$ cat src/rtl/mlu_nibble_seq_pkg.sv
// Shared definitions for the nibble-serial MLU sequencer and its 4-bit slice.
//   - MLU_* opcodes driven onto the slice's opcode input.
//   - Bit positions of the prop/gen/zero flags in the slice output word.
//   - Sequencer state type.
package mlu_nibble_seq_pkg;

  localparam logic [2:0] MLU_NOP0 = 3'd0;
  localparam logic [2:0] MLU_AND  = 3'd1;
  localparam logic [2:0] MLU_OR   = 3'd2;
  localparam logic [2:0] MLU_XOR  = 3'd3;
  localparam logic [2:0] MLU_NOT  = 3'd4;
  localparam logic [2:0] MLU_ADD  = 3'd5;
  localparam logic [2:0] MLU_SUB  = 3'd6;
  localparam logic [2:0] MLU_NOP1 = 3'd7;

  // Slice output word layout: {unused, zero, gen, prop, out[3:0]}
  localparam int unsigned MLU_SLICE_PROP_BIT = 4;
  localparam int unsigned MLU_SLICE_GEN_BIT  = 5;
  localparam int unsigned MLU_SLICE_ZERO_BIT = 6;

  typedef enum logic [1:0] {
    IDLE = 2'd0,
    RUN  = 2'd1,
    FIN  = 2'd2
  } mlu_seq_state_t;

endpackage

$ cat src/rtl/mlu_nibble_seq.sv
// Nibble-serial MLU sequencer. Runs a WIDTH-bit operation through one external
// combinational 4-bit slice, least-significant nibble first, chaining carry
// through the slice's prop/gen flags and accumulating a zero flag.
//
// Ports:
//   CLK, N_RST          clock, synchronous active-low reset
//   START, OP, A, B     operation request; operands latched when accepted in IDLE
//   BUSY, DONE          BUSY high in RUN and FIN; DONE is a one-cycle pulse in FIN
//   RESULT, CARRY, ZERO result word, final carry (SUB: 1 = no borrow), all-zero flag
//   SLICE_A/B/OP/C_IN   drive to the slice (all zero outside RUN)
//   SLICE_OUT           slice word {unused, zero, gen, prop, out[3:0]}
module mlu_nibble_seq
  import mlu_nibble_seq_pkg::*;
#(
  parameter int unsigned WIDTH = 32
) (
  input  logic             CLK,
  input  logic             N_RST,
  input  logic             START,
  input  logic [2:0]       OP,
  input  logic [WIDTH-1:0] A,
  input  logic [WIDTH-1:0] B,
  output logic             BUSY,
  output logic             DONE,
  output logic [WIDTH-1:0] RESULT,
  output logic             CARRY,
  output logic             ZERO,
  output logic [3:0]       SLICE_A,
  output logic [3:0]       SLICE_B,
  output logic [2:0]       SLICE_OP,
  output logic             SLICE_C_IN,
  input  logic [7:0]       SLICE_OUT
);

  localparam int unsigned NIBBLES = WIDTH / 4;
  localparam int unsigned IDX_W   = $clog2(NIBBLES);
  localparam logic [IDX_W-1:0] LAST_IDX = IDX_W'(NIBBLES - 1);

  if ((WIDTH % 4) != 0 || WIDTH < 8) begin : g_bad_width
    $error("mlu_nibble_seq: WIDTH must be a multiple of 4 and at least 8");
  end

  mlu_seq_state_t   state_q, state_d;
  logic [IDX_W-1:0] idx_q, idx_d;
  logic [2:0]       op_q, op_d;
  logic [WIDTH-1:0] a_q, a_d;
  logic [WIDTH-1:0] b_q, b_d;
  logic [WIDTH-1:0] result_q, result_d;
  logic             carry_q, carry_d;
  logic             zero_q, zero_d;

  // Bit 7 of the slice word carries nothing for this sequencer.
  logic unused_slice_msb;
  assign unused_slice_msb = SLICE_OUT[7];

  always_comb begin
    state_d    = state_q;
    idx_d      = idx_q;
    op_d       = op_q;
    a_d        = a_q;
    b_d        = b_q;
    result_d   = result_q;
    carry_d    = carry_q;
    zero_d     = zero_q;
    SLICE_A    = '0;
    SLICE_B    = '0;
    SLICE_OP   = '0;
    SLICE_C_IN = 1'b0;

    case (state_q)
      IDLE: begin
        if (START) begin
          op_d    = OP;
          a_d     = A;
          b_d     = B;
          idx_d   = '0;
          // SUB is A + ~B + 1, so the chain starts with carry set.
          carry_d = (OP == MLU_SUB);
          zero_d  = 1'b1;
          state_d = RUN;
        end
      end

      RUN: begin
        SLICE_A    = a_q[{idx_q, 2'b00} +: 4];
        SLICE_B    = b_q[{idx_q, 2'b00} +: 4];
        SLICE_OP   = op_q;
        SLICE_C_IN = carry_q;

        result_d[{idx_q, 2'b00} +: 4] = SLICE_OUT[3:0];
        carry_d = SLICE_OUT[MLU_SLICE_GEN_BIT]
                | (SLICE_OUT[MLU_SLICE_PROP_BIT] & carry_q);
        zero_d  = zero_q & SLICE_OUT[MLU_SLICE_ZERO_BIT];
        idx_d   = idx_q + 1'b1;
        if (idx_q == LAST_IDX) begin
          state_d = FIN;
        end
      end

      FIN: begin
        state_d = IDLE;
      end

      default: begin
        state_d = IDLE;
      end
    endcase
  end

  always_ff @(posedge CLK) begin
    if (!N_RST) begin
      state_q  <= IDLE;
      idx_q    <= '0;
      op_q     <= '0;
      a_q      <= '0;
      b_q      <= '0;
      result_q <= '0;
      carry_q  <= 1'b0;
      zero_q   <= 1'b0;
    end else begin
      state_q  <= state_d;
      idx_q    <= idx_d;
      op_q     <= op_d;
      a_q      <= a_d;
      b_q      <= b_d;
      result_q <= result_d;
      carry_q  <= carry_d;
      zero_q   <= zero_d;
    end
  end

  assign BUSY   = (state_q != IDLE);
  assign DONE   = (state_q == FIN);
  assign RESULT = result_q;
  assign CARRY  = carry_q;
  assign ZERO   = zero_q;

endmodule

$ cat config.mk
export PLATFORM = ihp-sg13g2
export DESIGN_NAME = mlu_nibble_seq
export DESIGN_NICKNAME = d
export VERILOG_FILES = /design/src/rtl/mlu_nibble_seq_pkg.sv /design/src/rtl/mlu_nibble_seq.sv
export SDC_FILE = /design/constraint.sdc
export NUM_CORES = 1
export LEC_CHECK = 0
export BUFFER_PORTS_ARGS = -buffer_cell sg13g2_buf_4
export CORE_MARGIN = 24
export CORE_UTILIZATION = 55
export CTS_CLUSTER_DIAMETER = 80
export DETAILED_ROUTE_END_ITERATION = 10
export PLACE_DENSITY = 0.91
export SKIP_LAST_GASP = 1
export SYNTH_ARGS = -nofsm -noshare
export SYNTH_HDL_FRONTEND = slang
export SYNTH_SLANG_ARGS = --single-unit
$ cat constraint.sdc
create_clock -name CLK -period 1.28 [get_ports CLK]
set_input_delay 0.256 -clock CLK [delete_from_list [all_inputs] [get_ports CLK]]
set_output_delay 0.256 -clock CLK [all_outputs]
set_load 0.02 [all_outputs]
==> After elaboration in Yosys (flattened, before gate mapping) <==
Cells that the tools add are included.
{ "classes": {"n_addsub": 2, "multipliers": 0, "n_div": 0, "order_cmp": 0, "n_eq_ne": 6, "shifts": 4, "mux": 14, "n_bitwise": 3, "n_reduce_logical": 6} }
{ "op_table": {"columns": ["operator", "count"], "rows": [
  ["indexed part select 32 x 6 -> 4 bit", 2],
  ["bitwise mux 32 bit", 1],
  ["variable shift 4 x 7 -> 32 bit (first input constant)", 1],
  ["indexed part select 4 x 7 -> 32 bit", 1],
  ["two-way mux 4 bit", 2],
  ["negator 5 -> 7 bit", 1],
  ["equality test 3 bit (second input constant)", 2],
  ["two-way mux 3 bit", 2],
  ["case mux 3 bit (2 select lines)", 1],
  ["AND reduction 2 bit", 3],
  ["two-way mux 2 bit", 2],
  ["!= test 2 bit (second input constant)", 2],
  ["case mux 1 bit (2 select lines)", 2],
  ["case mux 2 bit (2 select lines)", 1],
  ["nonzero test 2 bit", 2],
  ["adder 3 x 1 -> 3 bit (second input constant)", 1],
  ["two-way mux 1 bit", 3],
  ["AND 1 bit", 2],
  ["equality test 2 x 1 -> 1 bit (second input constant)", 1],
  ["equality test 2 bit (second input constant)", 1],
  ["logical NOT 2 bit", 1],
  ["OR 1 bit", 1]
]} }
{ "word_totals": {"ff_bits": 106, "latch_bits": 0, "ramBits": 0, "rom_bits": 0, "out_inout_bits": 48, "word_cells": 43, "memories": 0} }

==> Logic depth before layout (Yosys ltp) <==
Gate-level depths: netlist of the first run.
{ "depth": {"depth_word": 3, "mapped_depth": 7, "depth_no_buf": 4} }

==> Worst setup path after synthesis of the first run <==
OpenSTA, ideal clock, no wires.
{ "synth_timing": {"kind": "register -> output", "start": "register idx_q[0]", "end": "output SLICE_A[0]", "t_arrival_ps": 872, "required_ps": 1024, "setup_slack_ps": 152, "stages_incl_launch_ff": 6, "path_buffers": 2, "cell_sequence": "dfrbpq_1 > buf_16 > buf_2 > mux4_1 > inv_1 > a22oi_1"} }
{ "synth_via": {"elab_chain_len": 2} }
{ "synth_lines": {"columns": ["element", "line", "rtl"], "rows": [
  ["start: declaration", "mlu_nibble_seq.sv:44", "logic [IDX_W-1:0] idx_q, idx_d;"],
  ["start signal: assignment", "mlu_nibble_seq.sv:122", "idx_q <= idx_d;"],
  ["indexed part select 32 x 6 -> 4 bit", "mlu_nibble_seq.sv:85", "SLICE_A = a_q[{idx_q, 2'b00} +: 4];"],
  ["two-way mux 4 bit", "mlu_nibble_seq.sv:70", "case (state_q)"],
  ["end: declaration", "mlu_nibble_seq.sv:28", "output logic [3:0] SLICE_A,"]
]} }
Every way passes these cells.

==> Worst setup path after layout of the first run <==
{ "layout_timing": {"start": "register state_q[1]", "end": "output SLICE_A[0]"} }
{ "layout_via": {"elab_chain_len": 2} }
{ "layout_lines": {"columns": ["element", "line", "rtl"], "rows": [
  ["start: declaration", "mlu_nibble_seq.sv:43", "mlu_seq_state_t state_q, state_d;"],
  ["start signal: assignment", "mlu_nibble_seq.sv:121", "state_q <= state_d;"],
  ["equality test 2 x 1 -> 1 bit", "mlu_nibble_seq.sv:70", null],
  ["two-way mux 4 bit", "mlu_nibble_seq.sv:70", null]
]} }
Every way passes these cells.

==> metrics.csv, run 1 <==
stage,metric,value,unit
floorplanning,initial core utilization,56.93,%
grt,vias in the first global route,4301,
timing,setup TNS,-1.804,ns
clocking,cts-stage hold buffer count,0,
logic_synthesis,syn avg cell area,21.57,um2
critical_path,"Req. time, crit path",1.02,ns
layout,share of layout cells above drive strength 1,27.30,%
clocking,CTS Sinks,106,
critical_path,max incr delay on CP,0.20,ns
grt,all-layer global routing usage,8.661,%
critical_path,most frequent CP cell,a22oi_1,
timing,RSZ-0062 raised after global routing,true,
detailed_routing,Detailed Route Iter0 Violations,205,
layout,Nets,814,
critical_path,R2R depth,6,
timing,Worst-Margin Slew,0.3256,ns
layout,post-route design area,0.01308,mm2
floorplanning,die width,181,um
critical_path,CP max-delay cell,dfrbpq_2,
critical_path,CP bufs+invs,2,
min_path,min-delay src,N_RST,
floorplanning,Boundary Pins,126,
clocking,"CTS clk-pin slew, worst paths",0.04,ns
placed_design,routability cong.,0.5535,
floorplanning,tap cells,0,
logic_synthesis,Syn Std Cell Area,0.009729,mm2
clocking,CTS Buf Count,17,
critical_path,startpoint types,flip-flop,
detailed_routing,routed vias,3971,
floorplanning,die area,0.03276,mm2
placed_design,# port buffers,124,
run_status,status,finished with violations,
logic_synthesis,Synth Warn #,1,
min_path,hold path endpoint,RESULT[23],
detailed_routing,Post-Route WL,20830,um
grt,remaining global-route overflow,0,
clocking,H-tree levels,4,
layout,antenna diode count,0,
timing,minimum clock period,1.516,ns
timing,skew final,0.005155,ns
detailed_routing,DR pass1 iterations,4,
timing,Worst slew margin,87.01,%
detailed_routing,"antenna viol nets, final",0,
critical_path,worst-path fanout max,3,
grt,first-pass GRT wire length,31820,um
critical_path,CP endpoint kind,primary output,
clocking,CTS Buffer Depth,2,
power_and_ir_drop,P_leak,365.3,nW
power_and_ir_drop,maximum vdd ir drop,15.35,mV
power_and_ir_drop,overall power,7.217,mW
detailed_routing,WL per Instance,28.14,um
floorplanning,Die Ht,181,um
power_and_ir_drop,PD cells,551.6,mW/mm2
logic_synthesis,"Seq/Total Area, Yosys",53.38,%
critical_path,"Critical Path, Cell by Cell","buf_2, nor2b_2, and2_1, a22oi_1, a22oi_1, buf_4",
logic_synthesis,"FF+latch count, synth",106,
floorplanning,core region area,0.01709,mm2
critical_path,r2r startpoint,idx_q[1],
critical_path,WS Path Type,reg -> out,
logic_synthesis,Mapped Cells,451,
grt,largest net degree at the start of global routing,17,
grt,antenna violations before repair,0,
clocking,root buf cell,buf_4,
placed_design,hpwl dp,16370,um
layout,final core utilization,76.57,%
floorplanning,Rows,34,
clocking,worst skew pair latency,0.34,ns
critical_path,FF-to-FF End,RESULT[4],
min_path,hold path depth,2,
clocking,CTS tree,built,
timing,Slew Limit Fails,0,
critical_path,CP top delay family,simple AND/OR/NAND/NOR gates,
placed_design,dpl ws,-0.01784,ns
timing,Final Cycle Share,118.4,%
flow_run,max cap viols,0,
critical_path,arrival time at the worst endpoint,1.26,ns
timing,max-fanout violation count,1,
layout,"Area growth, synth to finish",34.48,%
timing,"Worst Setup Slack, final",-0.2360,ns
logic_synthesis,Post-synth top flop,dfrbpq_1,
timing,"Hold Vio Cnt, Final",0,
run_status,failing checks,"max-fanout violations, negative setup slack",
detailed_routing,DRC Markers,0,
min_path,HP Class,in -> reg,
critical_path,flop-to-flop setup slack,0.03,ns
placed_design,placed inst area,0.01237,mm2
detailed_routing,post-DR vias/cell,5.366,
timing,maximum clock rate,659.6,MHz
logic_synthesis,Synth cell types,31,
timing,setup violators final,11,
-- Yosys cell counts (3+ instances only) --
master / instances / area, um2
and2_1: 106 / 961.6
nor4_2: 3 / 65.32
nor2_1: 8 / 58.06
nor2b_1: 5 / 45.36
mux4_1: 8 / 304.8
nand2b_2: 3 / 43.55
nand3b_1: 3 / 38.10
a22oi_1: 14 / 151.9
buf_4: 4 / 58.06
a21oi_1: 12 / 108.9
inv_1: 8 / 43.55
o21ai_1: 6 / 54.43
nor2_2: 6 / 65.32
buf_1: 17 / 123.4
dfrbpq_1: 106 / 5193
buf_2: 9 / 81.65
buf_8: 6 / 141.5
mux2_1: 108 / 1960
nand2b_1: 5 / 45.36
-- how the worst max path moves through the flow --
stage | cells after the start | slack, ns | end | start
after floorplan | 5 | 0.15 | SLICE_A[0] | idx_q[0]
after global placement | 6 | 0.04 | RESULT[6] | idx_q[1]
after detailed placement | 6 | -0.02 | RESULT[4] | idx_q[1]
after CTS | 6 | -0.23 | SLICE_B[2] | idx_q[1]
after global routing | 7 | -0.33 | SLICE_B[0] | idx_q[0]
final | 6 | -0.24 | SLICE_A[0] | state_q[1]
-- final cells by class --
type                       instances  area [um2]
timing repair buffer             198        2558
clock inverter                     6       32.66
inverter                           9       56.25
clock buffer                      17       391.9
multi-input combinational        298        4073
sequential                       106        5202
tie                              106       769.3
fill                             652        4004
-- per-layer routing --
metal	global-route usage [%]	vias to the layer above	routed length (um)
Metal1	-	2108	-
Metal2	22.12	1761	11160
Metal3	13.35	102	8911
Metal4	0.1894	0	758
Metal5	0	-	0
-- placed cells by master, fill, tap and decap left out, types with 2 or more instances in the layout --
master,synthesis,layout
buf_4,4,126
mux2_1,108,108
tiehi,1,106
and2_1,106,106
dfrbpq_1,106,101
buf_1,17,47
buf_8,6,25
buf_2,9,16
a22oi_1,14,14
inv_1,8,11
nor2_2,6,10
a21oi_1,12,9
mux4_1,8,8
o21ai_1,6,6
nand2b_1,5,5
dfrbpq_2,0,5
inv_2,1,4
nor2_1,8,4
nand2b_2,3,3
nand2_2,1,3
a21oi_2,0,3
nand3b_1,3,3
nor2b_1,5,3
nor4_2,3,3
nor2b_2,0,2
a221oi_1,2,2
-- power breakdown --
part           total (mW)  internal, mW  switching, mW
registers            4.71          4.65         0.0590
logic               0.751         0.448          0.302
clock network        1.76         0.959          0.798
-- registers in the layout, indices dropped and copies added (netlist names) --
name	count
ZERO	1
CARRY	1
state_q	2
idx_q	3
a_q	32
op_q	3
RESULT	32
b_q	32
-- cells by family (layout without fill, tap and decap cells) --
| kind of cell | after synthesis | count (layout) | synth area share [%] |
|---|---|---|---|
| AO/OA/AOI/OAI | 35 | 35 | 3.669 |
| buffers and inverters | 46 | 230 | 5.148 |
| flip-flops | 106 | 106 | 53.38 |
| multiplexers | 116 | 116 | 23.28 |
| other | 1 | 106 | 0.07460 |
| AND/OR/NAND/NOR | 147 | 147 | 14.45 |
-- per-stage QoR --
stage | hold WS (ns) | std cells
final | 0.1102 | 740
after global routing | 0.09462 | 740
after CTS | 0.09388 | 736
after detailed placement | 0.3754 | 701
after global placement | 0.3622 | 701
after floorplan | 0.3657 | 556
-- what timing repair did --
action / CTS / global route
pin swaps: 9 / 11
endpoints found under the setup margin: 24 / 25
setup buffers: 12 / 4
resized for setup: 21 / 15
Note: power is estimated with default switching activity, not from simulation.
==> run 2: changes to the inputs <==
--- a/config.mk
+++ b/config.mk
@@ -7,10 +7,10 @@
 export LEC_CHECK = 0
 export BUFFER_PORTS_ARGS = -buffer_cell sg13g2_buf_4
 export CORE_MARGIN = 24
-export CORE_UTILIZATION = 55
+export CORE_UTILIZATION = 50
 export CTS_CLUSTER_DIAMETER = 80
 export DETAILED_ROUTE_END_ITERATION = 10
-export PLACE_DENSITY = 0.91
+export PLACE_DENSITY = 0.84
 export SKIP_LAST_GASP = 1
 export SYNTH_ARGS = -nofsm -noshare
 export SYNTH_HDL_FRONTEND = slang
==> constraint.sdc (replaced) <==
create_clock -name CLK -period 1.9 [get_ports CLK]
set_input_delay 0.38 -clock CLK [delete_from_list [all_inputs] [get_ports CLK]]
set_output_delay 0.38 -clock CLK [all_outputs]
set_load 0.02 [all_outputs]
==> metrics.csv, run 2 (synthesis gave the netlist of run 1 again) <==
stage,metric,value,unit
run_status,status,finished with violations,
run_status,failing checks,max-fanout violations,
timing,setup violators final,0,
floorplanning,die area,0.03515,mm2
critical_path,CP max-delay cell,dfrbpq_1,
timing,max-fanout violation count,1,
placed_design,# port buffers,124,
timing,"Hold Vio Cnt, Final",0,
timing,Worst-Margin Slew,0.3118,ns
placed_design,placed inst area,0.01218,mm2
clocking,worst skew pair latency,0.30,ns
detailed_routing,DRC Markers,0,
timing,minimum clock period,1.778,ns
detailed_routing,wire length on Metal2,11240,um
layout,antenna diode count,0,
detailed_routing,Detailed Route Iter0 Violations,180,
critical_path,CP top delay family,simple AND/OR/NAND/NOR gates,
detailed_routing,uppermost layer routed,Metal4,
power_and_ir_drop,PD cells,428.3,mW/mm2
layout,multi-input logic area,0.004028,mm2
detailed_routing,routed vias,3739,
layout,Fillers,837,
critical_path,WS Path Type,reg -> out,
detailed_routing,Metal3 WL,8768,um
critical_path,arrival time at the worst endpoint,1.40,ns
critical_path,max incr delay on CP,0.22,ns
timing,maximum clock rate,562.5,MHz
grt,antenna violations before repair,0,
layout,Nets,784,
layout,most frequent cells in the layout,"buf_4 (124), mux2_1 (108), dfrbpq_1 (106), tiehi (106), and2_1 (106)",
grt,all-layer global routing usage,7.855,%
floorplanning,Rows,36,
placed_design,routability cong.,0.5154,
layout,share of layout cells above drive strength 1,23.10,%
detailed_routing,WL per Instance,28.58,um
power_and_ir_drop,P_leak,481.2,nW
clocking,"CTS clk-pin slew, worst paths",0.03,ns
timing,Worst slew margin,87.57,%
critical_path,"Req. time, crit path",1.52,ns
placed_design,hpwl dp,16490,um
grt,vias in the first global route,4109,
detailed_routing,Metal4 routed WL,289,um
grt,remaining global-route overflow,0,
critical_path,"Critical Path, Cell by Cell","buf_1, nand2b_2, nor2_1, a22oi_1, a21oi_1, buf_4",
clocking,H-tree levels,4,
layout,"Area growth, synth to finish",33.33,%
timing,Slew Limit Fails,0,
critical_path,startpoint types,flip-flop,
floorplanning,initial core utilization,51.36,%
grt,largest net degree at the start of global routing,17,
floorplanning,die width,187.5,um
layout,FF+latch area,0.005193,mm2
clocking,root buf cell,buf_8,
layout,post-route design area,0.01297,mm2
clocking,CTS Sinks,106,
clocking,CTS tree,built,
timing,setup TNS,0,ns
timing,RSZ-0062 raised after global routing,false,
clocking,CTS Buffer Depth,2,
clocking,Post-CTS Setup Inserts,0,
critical_path,CP bufs+invs,2,
power_and_ir_drop,maximum vdd ir drop,9.638,mV
floorplanning,tap cells,0,
clocking,cts-stage hold buffer count,0,
detailed_routing,DR pass1 iterations,4,
detailed_routing,Post-Route WL,20300,um
floorplanning,Boundary Pins,126,
clocking,post-CTS resize count,0,
detailed_routing,post-DR vias/cell,5.266,
min_path,HP Class,in -> reg,
timing,Final Cycle Share,93.56,%
critical_path,CP endpoint kind,primary output,
floorplanning,Die Ht,187.5,um
grt,first-pass GRT wire length,30910,um
timing,skew final,0.005524,ns
layout,"most common cell after layout, fill and taps aside",buf_4,
flow_run,max cap viols,0,
clocking,CTS Buf Count,17,
critical_path,worst-path fanout max,6,
floorplanning,core region area,0.01894,mm2
detailed_routing,"antenna viol nets, final",0,
## run 2: layout make-up
class | count | share of cell area (%)
Sequential cell | 106 | 40.03
Clock inverter | 6 | 0.2518
Tie cell | 106 | 5.931
Clock buffer | 17 | 5.777
Inverter | 9 | 0.3917
Timing Repair Buffer | 168 | 16.56
Multi-Input combinational cell | 298 | 31.05
## run 2: path summary, 6_finish.rpt
check                  start    endpoint  depth (start not counted)  slack (ns)
setup / recovery  state_q[1]  SLICE_B[0]                          6        0.12
hold / removal         N_RST  RESULT[29]                          2        0.27
setup reg to reg  state_q[0]      a_q[5]                          7        0.42
hold reg to reg        CARRY       CARRY                          2        0.38
## run 2: where the power goes
group | switching [mW] | internal [mW]
combinational | 0.193 | 0.276
clock | 0.640 | 1.27
sequential | 0.0379 | 3.14
## run 2: metrics by stage
| stage | hold WS, ns | total power, mW | std cells | setup slack, ns | util [%] |
|---|---|---|---|---|---|
| after global placement | 0.3647 | 3.652 | 687 | 0.4035 | 64.32 |
| final | 0.2658 | 5.555 | 710 | 0.1223 | 68.48 |
| after global routing | 0.2499 | 5.711 | 710 | 0.004787 | 68.48 |
| after floorplan | 0.3657 | 3.500 | 556 | 0.6476 | - |
| after detailed placement | 0.3690 | 3.667 | 687 | 0.3649 | 64.32 |
| after CTS | 0.2550 | 5.580 | 710 | 0.03427 | 68.45 |
## run 2: metal layers
metal	GRT usage, %	vias to the layer above
Metal5	0	-
Metal4	0	0
Metal1	-	2042
Metal2	20.46	1647
Metal3	11.91	50
==> run 3: changes to the inputs <==
--- a/config.mk
+++ b/config.mk
@@ -5,13 +5,14 @@
 export SDC_FILE = /design/constraint.sdc
 export NUM_CORES = 1
 export LEC_CHECK = 0
+export ABC_AREA = 1
 export BUFFER_PORTS_ARGS = -buffer_cell sg13g2_buf_4
-export CORE_MARGIN = 24
 export CORE_UTILIZATION = 50
 export CTS_CLUSTER_DIAMETER = 80
 export DETAILED_ROUTE_END_ITERATION = 10
-export PLACE_DENSITY = 0.84
+export PLACE_DENSITY = 0.85
 export SKIP_LAST_GASP = 1
+export SLEW_MARGIN = 10
 export SYNTH_ARGS = -nofsm -noshare
 export SYNTH_HDL_FRONTEND = slang
 export SYNTH_SLANG_ARGS = --single-unit
==> metrics.csv, run 3 <==
stage,metric,value,unit
placed_design,# port buffers,124,
logic_synthesis,largest family of logic cells by synthesized area,simple AND/OR/NAND/NOR gates,
timing,"Worst Setup Slack, final",0.1167,ns
critical_path,most frequent CP cell,buf_4,
grt,all-layer global routing usage,9.101,%
logic_synthesis,Mapped Cells,639,
detailed_routing,WL per Instance,21.72,um
detailed_routing,DR pass1 iterations,4,
floorplanning,core region area,0.01881,mm2
critical_path,max incr delay on CP,0.21,ns
logic_synthesis,Commonest cells post-synth,"dfrbpq_1 (106), a21oi_1 (86), nor2_1 (80), o21ai_1 (80), inv_1 (78)",
layout,antenna diode count,0,
layout,final core utilization,67.52,%
logic_synthesis,Synth Warn #,1,
logic_synthesis,Synth cell types,21,
timing,Worst-Margin Slew,0.2854,ns
logic_synthesis,syn avg cell area,15.04,um2
floorplanning,Boundary Pins,126,
logic_synthesis,Syn Std Cell Area,0.009611,mm2
timing,max-fanout violation count,1,
clocking,worst skew pair latency,0.35,ns
critical_path,worst-path fanout max,7,
clocking,root buf cell,buf_4,
grt,antenna violations before repair,0,
floorplanning,tap cells,0,
clocking,CTS Buf Count,17,
power_and_ir_drop,maximum vdd ir drop,9.446,mV
logic_synthesis,"FF+latch count, synth",106,
detailed_routing,wire length on Metal2,10730,um
timing,"Hold Vio Cnt, Final",0,
critical_path,startpoint types,flip-flop,
power_and_ir_drop,PD cells,379.6,mW/mm2
logic_synthesis,most instantiated library cell after synthesis,dfrbpq_1,
critical_path,CP max-delay cell,dfrbpq_2,
grt,vias in the first global route,4872,
logic_synthesis,xor-xnor portion of the synthesized cell area,0,%
critical_path,"Req. time, crit path",1.52,ns
detailed_routing,"antenna viol nets, final",0,
logic_synthesis,"area leader, netlist",dfrbpq_1,
grt,first-pass GRT wire length,31590,um
layout,share of layout cells above drive strength 1,21.65,%
run_status,failing checks,max-fanout violations,
logic_synthesis,Post-synth top flop,dfrbpq_1,
timing,setup TNS,0,ns
logic_synthesis,simple-gate share of the synthesized area,20.33,%
detailed_routing,DRC Markers,0,
clocking,"CTS clk-pin slew, worst paths",0.04,ns
timing,skew final,0.01304,ns
timing,maximum clock rate,560.7,MHz
critical_path,WS Path Type,reg -> out,
layout,"most common cell after layout, fill and taps aside",buf_4,
placed_design,Cells after DPL,882,
clocking,CTS Buffer Depth,2,
power_and_ir_drop,P_leak,451.6,nW
placed_design,routability cong.,0.5084,
min_path,HP Class,in -> reg,
detailed_routing,Metal3 WL,8431,um
timing,RSZ-0062 raised after global routing,true,
clocking,CTS Sinks,106,
detailed_routing,Metal4 routed WL,601,um
run_status,status,finished with violations,
timing,Final Cycle Share,93.86,%
flow_run,max cap viols,0,
logic_synthesis,Synth area leaders,"dfrbpq_1 (54%), a21oi_1 (8.1%), o21ai_1 (7.6%)",
logic_synthesis,mux share of post-synthesis cell area,0,%
layout,Non-Filler Instances,910,
detailed_routing,post-DR vias/cell,5.113,
layout,Nets,984,
clocking,CTS tree,built,
clocking,H-tree levels,4,
floorplanning,Die Ht,173.6,um
placed_design,dpl ws,0.2860,ns
timing,Worst slew margin,88.62,%
critical_path,CP endpoint kind,primary output,
logic_synthesis,Compound-Gate Fraction of Synth Area,15.78,%
detailed_routing,Post-Route WL,19770,um
layout,most frequent cells in the layout,"buf_4 (132), tiehi (106), dfrbpq_1 (105), a21oi_1 (86), inv_1 (83)",
floorplanning,Rows,36,
critical_path,"Critical Path, Cell by Cell","buf_4, buf_4, buf_4, nand3_1, nand2_1, nor2b_1, nand2_1, nand2_1, nor2b_2, buf_4",
critical_path,CP bufs+invs,4,
floorplanning,initial core utilization,51.09,%
layout,"Area growth, synth to finish",32.15,%
grt,largest net degree at the start of global routing,17,
timing,setup violators final,0,
placed_design,hpwl dp,15970,um
critical_path,arrival time at the worst endpoint,1.40,ns
detailed_routing,Detailed Route Iter0 Violations,266,
critical_path,CP top delay family,buffers and inverters,
clocking,cts-stage hold buffer count,0,
logic_synthesis,"Seq/Total Area, Yosys",54.03,%
timing,minimum clock period,1.783,ns
detailed_routing,routed vias,4653,
logic_synthesis,area share of the largest cell type after synthesis,54.03,%
floorplanning,die width,173.6,um
critical_path,flop-to-flop setup slack,0.54,ns
floorplanning,die area,0.03015,mm2
timing,Slew Limit Fails,0,
grt,remaining global-route overflow,0,
[run 3: cell types whose count changed in the layout (fill, tap and decap cells not counted), sizes merged, moves of 13 or more]
cell	before	now
nand3	1	22
a22oi	14	1
o21ai	6	80
nor2b	5	19
nand2	3	71
and2	106	0
mux2	108	0
nor2	14	89
buf	185	202
nor3	1	34
a21oi	12	86
inv	15	94
[run 3: cells by family (layout without fill, tap and decap cells)]
| group | after synthesis | count (layout) |
|---|---|---|
| buffers and inverters | 130 | 296 |
| AND/OR/NAND/NOR | 235 | 235 |
| flip-flops | 106 | 106 |
| AO/OA/AOI/OAI | 167 | 167 |
| other | 1 | 106 |
[run 3: worst paths after layout]
kind / endpoint / start / depth (start not counted)
worst min-delay path: b_q[0] / N_RST / 3
worst max register to register: RESULT[27] / idx_q[1] / 6
worst max-delay path: SLICE_B[2] / idx_q[0] / 10
worst min register to register: b_q[23] / b_q[23] / 2
[run 3: per-layer routing]
layer	vias to the layer above	GRT usage, %	share of wire, %
Metal1	2562	-	-
Metal2	1997	23.65	54
Metal3	94	13.89	43
Metal4	0	0	3.0
Metal5	-	0	0
[run 3: through the flow]
step	power [mW]	cell area [um2]	hold slack (ns)
global placement	3.645	12170	0.2766
CTS	4.834	12600	0.2244
global route	4.989	12700	0.1871
floorplan	3.466	10370	0.2660
finish	4.822	12700	0.2290
detailed placement	3.656	12170	0.2799
[run 3: tightest hold or removal path: cells and delay by family]
kind / cells / cell delay (ns)
AOI/OAI and AO/OA: 2 / 0.08
buffers and inverters: 1 / 0.08
[run 3: where the power goes]
part           switching [mW]  internal [mW]  total (mW)
combinational           0.244          0.194       0.438
clock                   0.538          0.646        1.18
sequential             0.0388           3.16        3.20
total                   0.821           4.00        4.82
[run 3: final cells by class]
cell class	instances	area [um2]
Clock buffer	17	391.9
Clock inverter	6	32.66
Tie cell	106	769.3
Fill cell	970	6111
Inverter	88	517.1
Multi-Input combinational cell	402	3485
Sequential cell	106	5195
Timing Repair Buffer	185	2310
[run 3: what timing repair did]
action,in CTS,in global routing
setup endpoints to repair,4,8
pin swaps,0,3
setup buffers,0,5
gates resized for setup,4,15
gates cloned,0,0
hold endpoints to repair,0,0
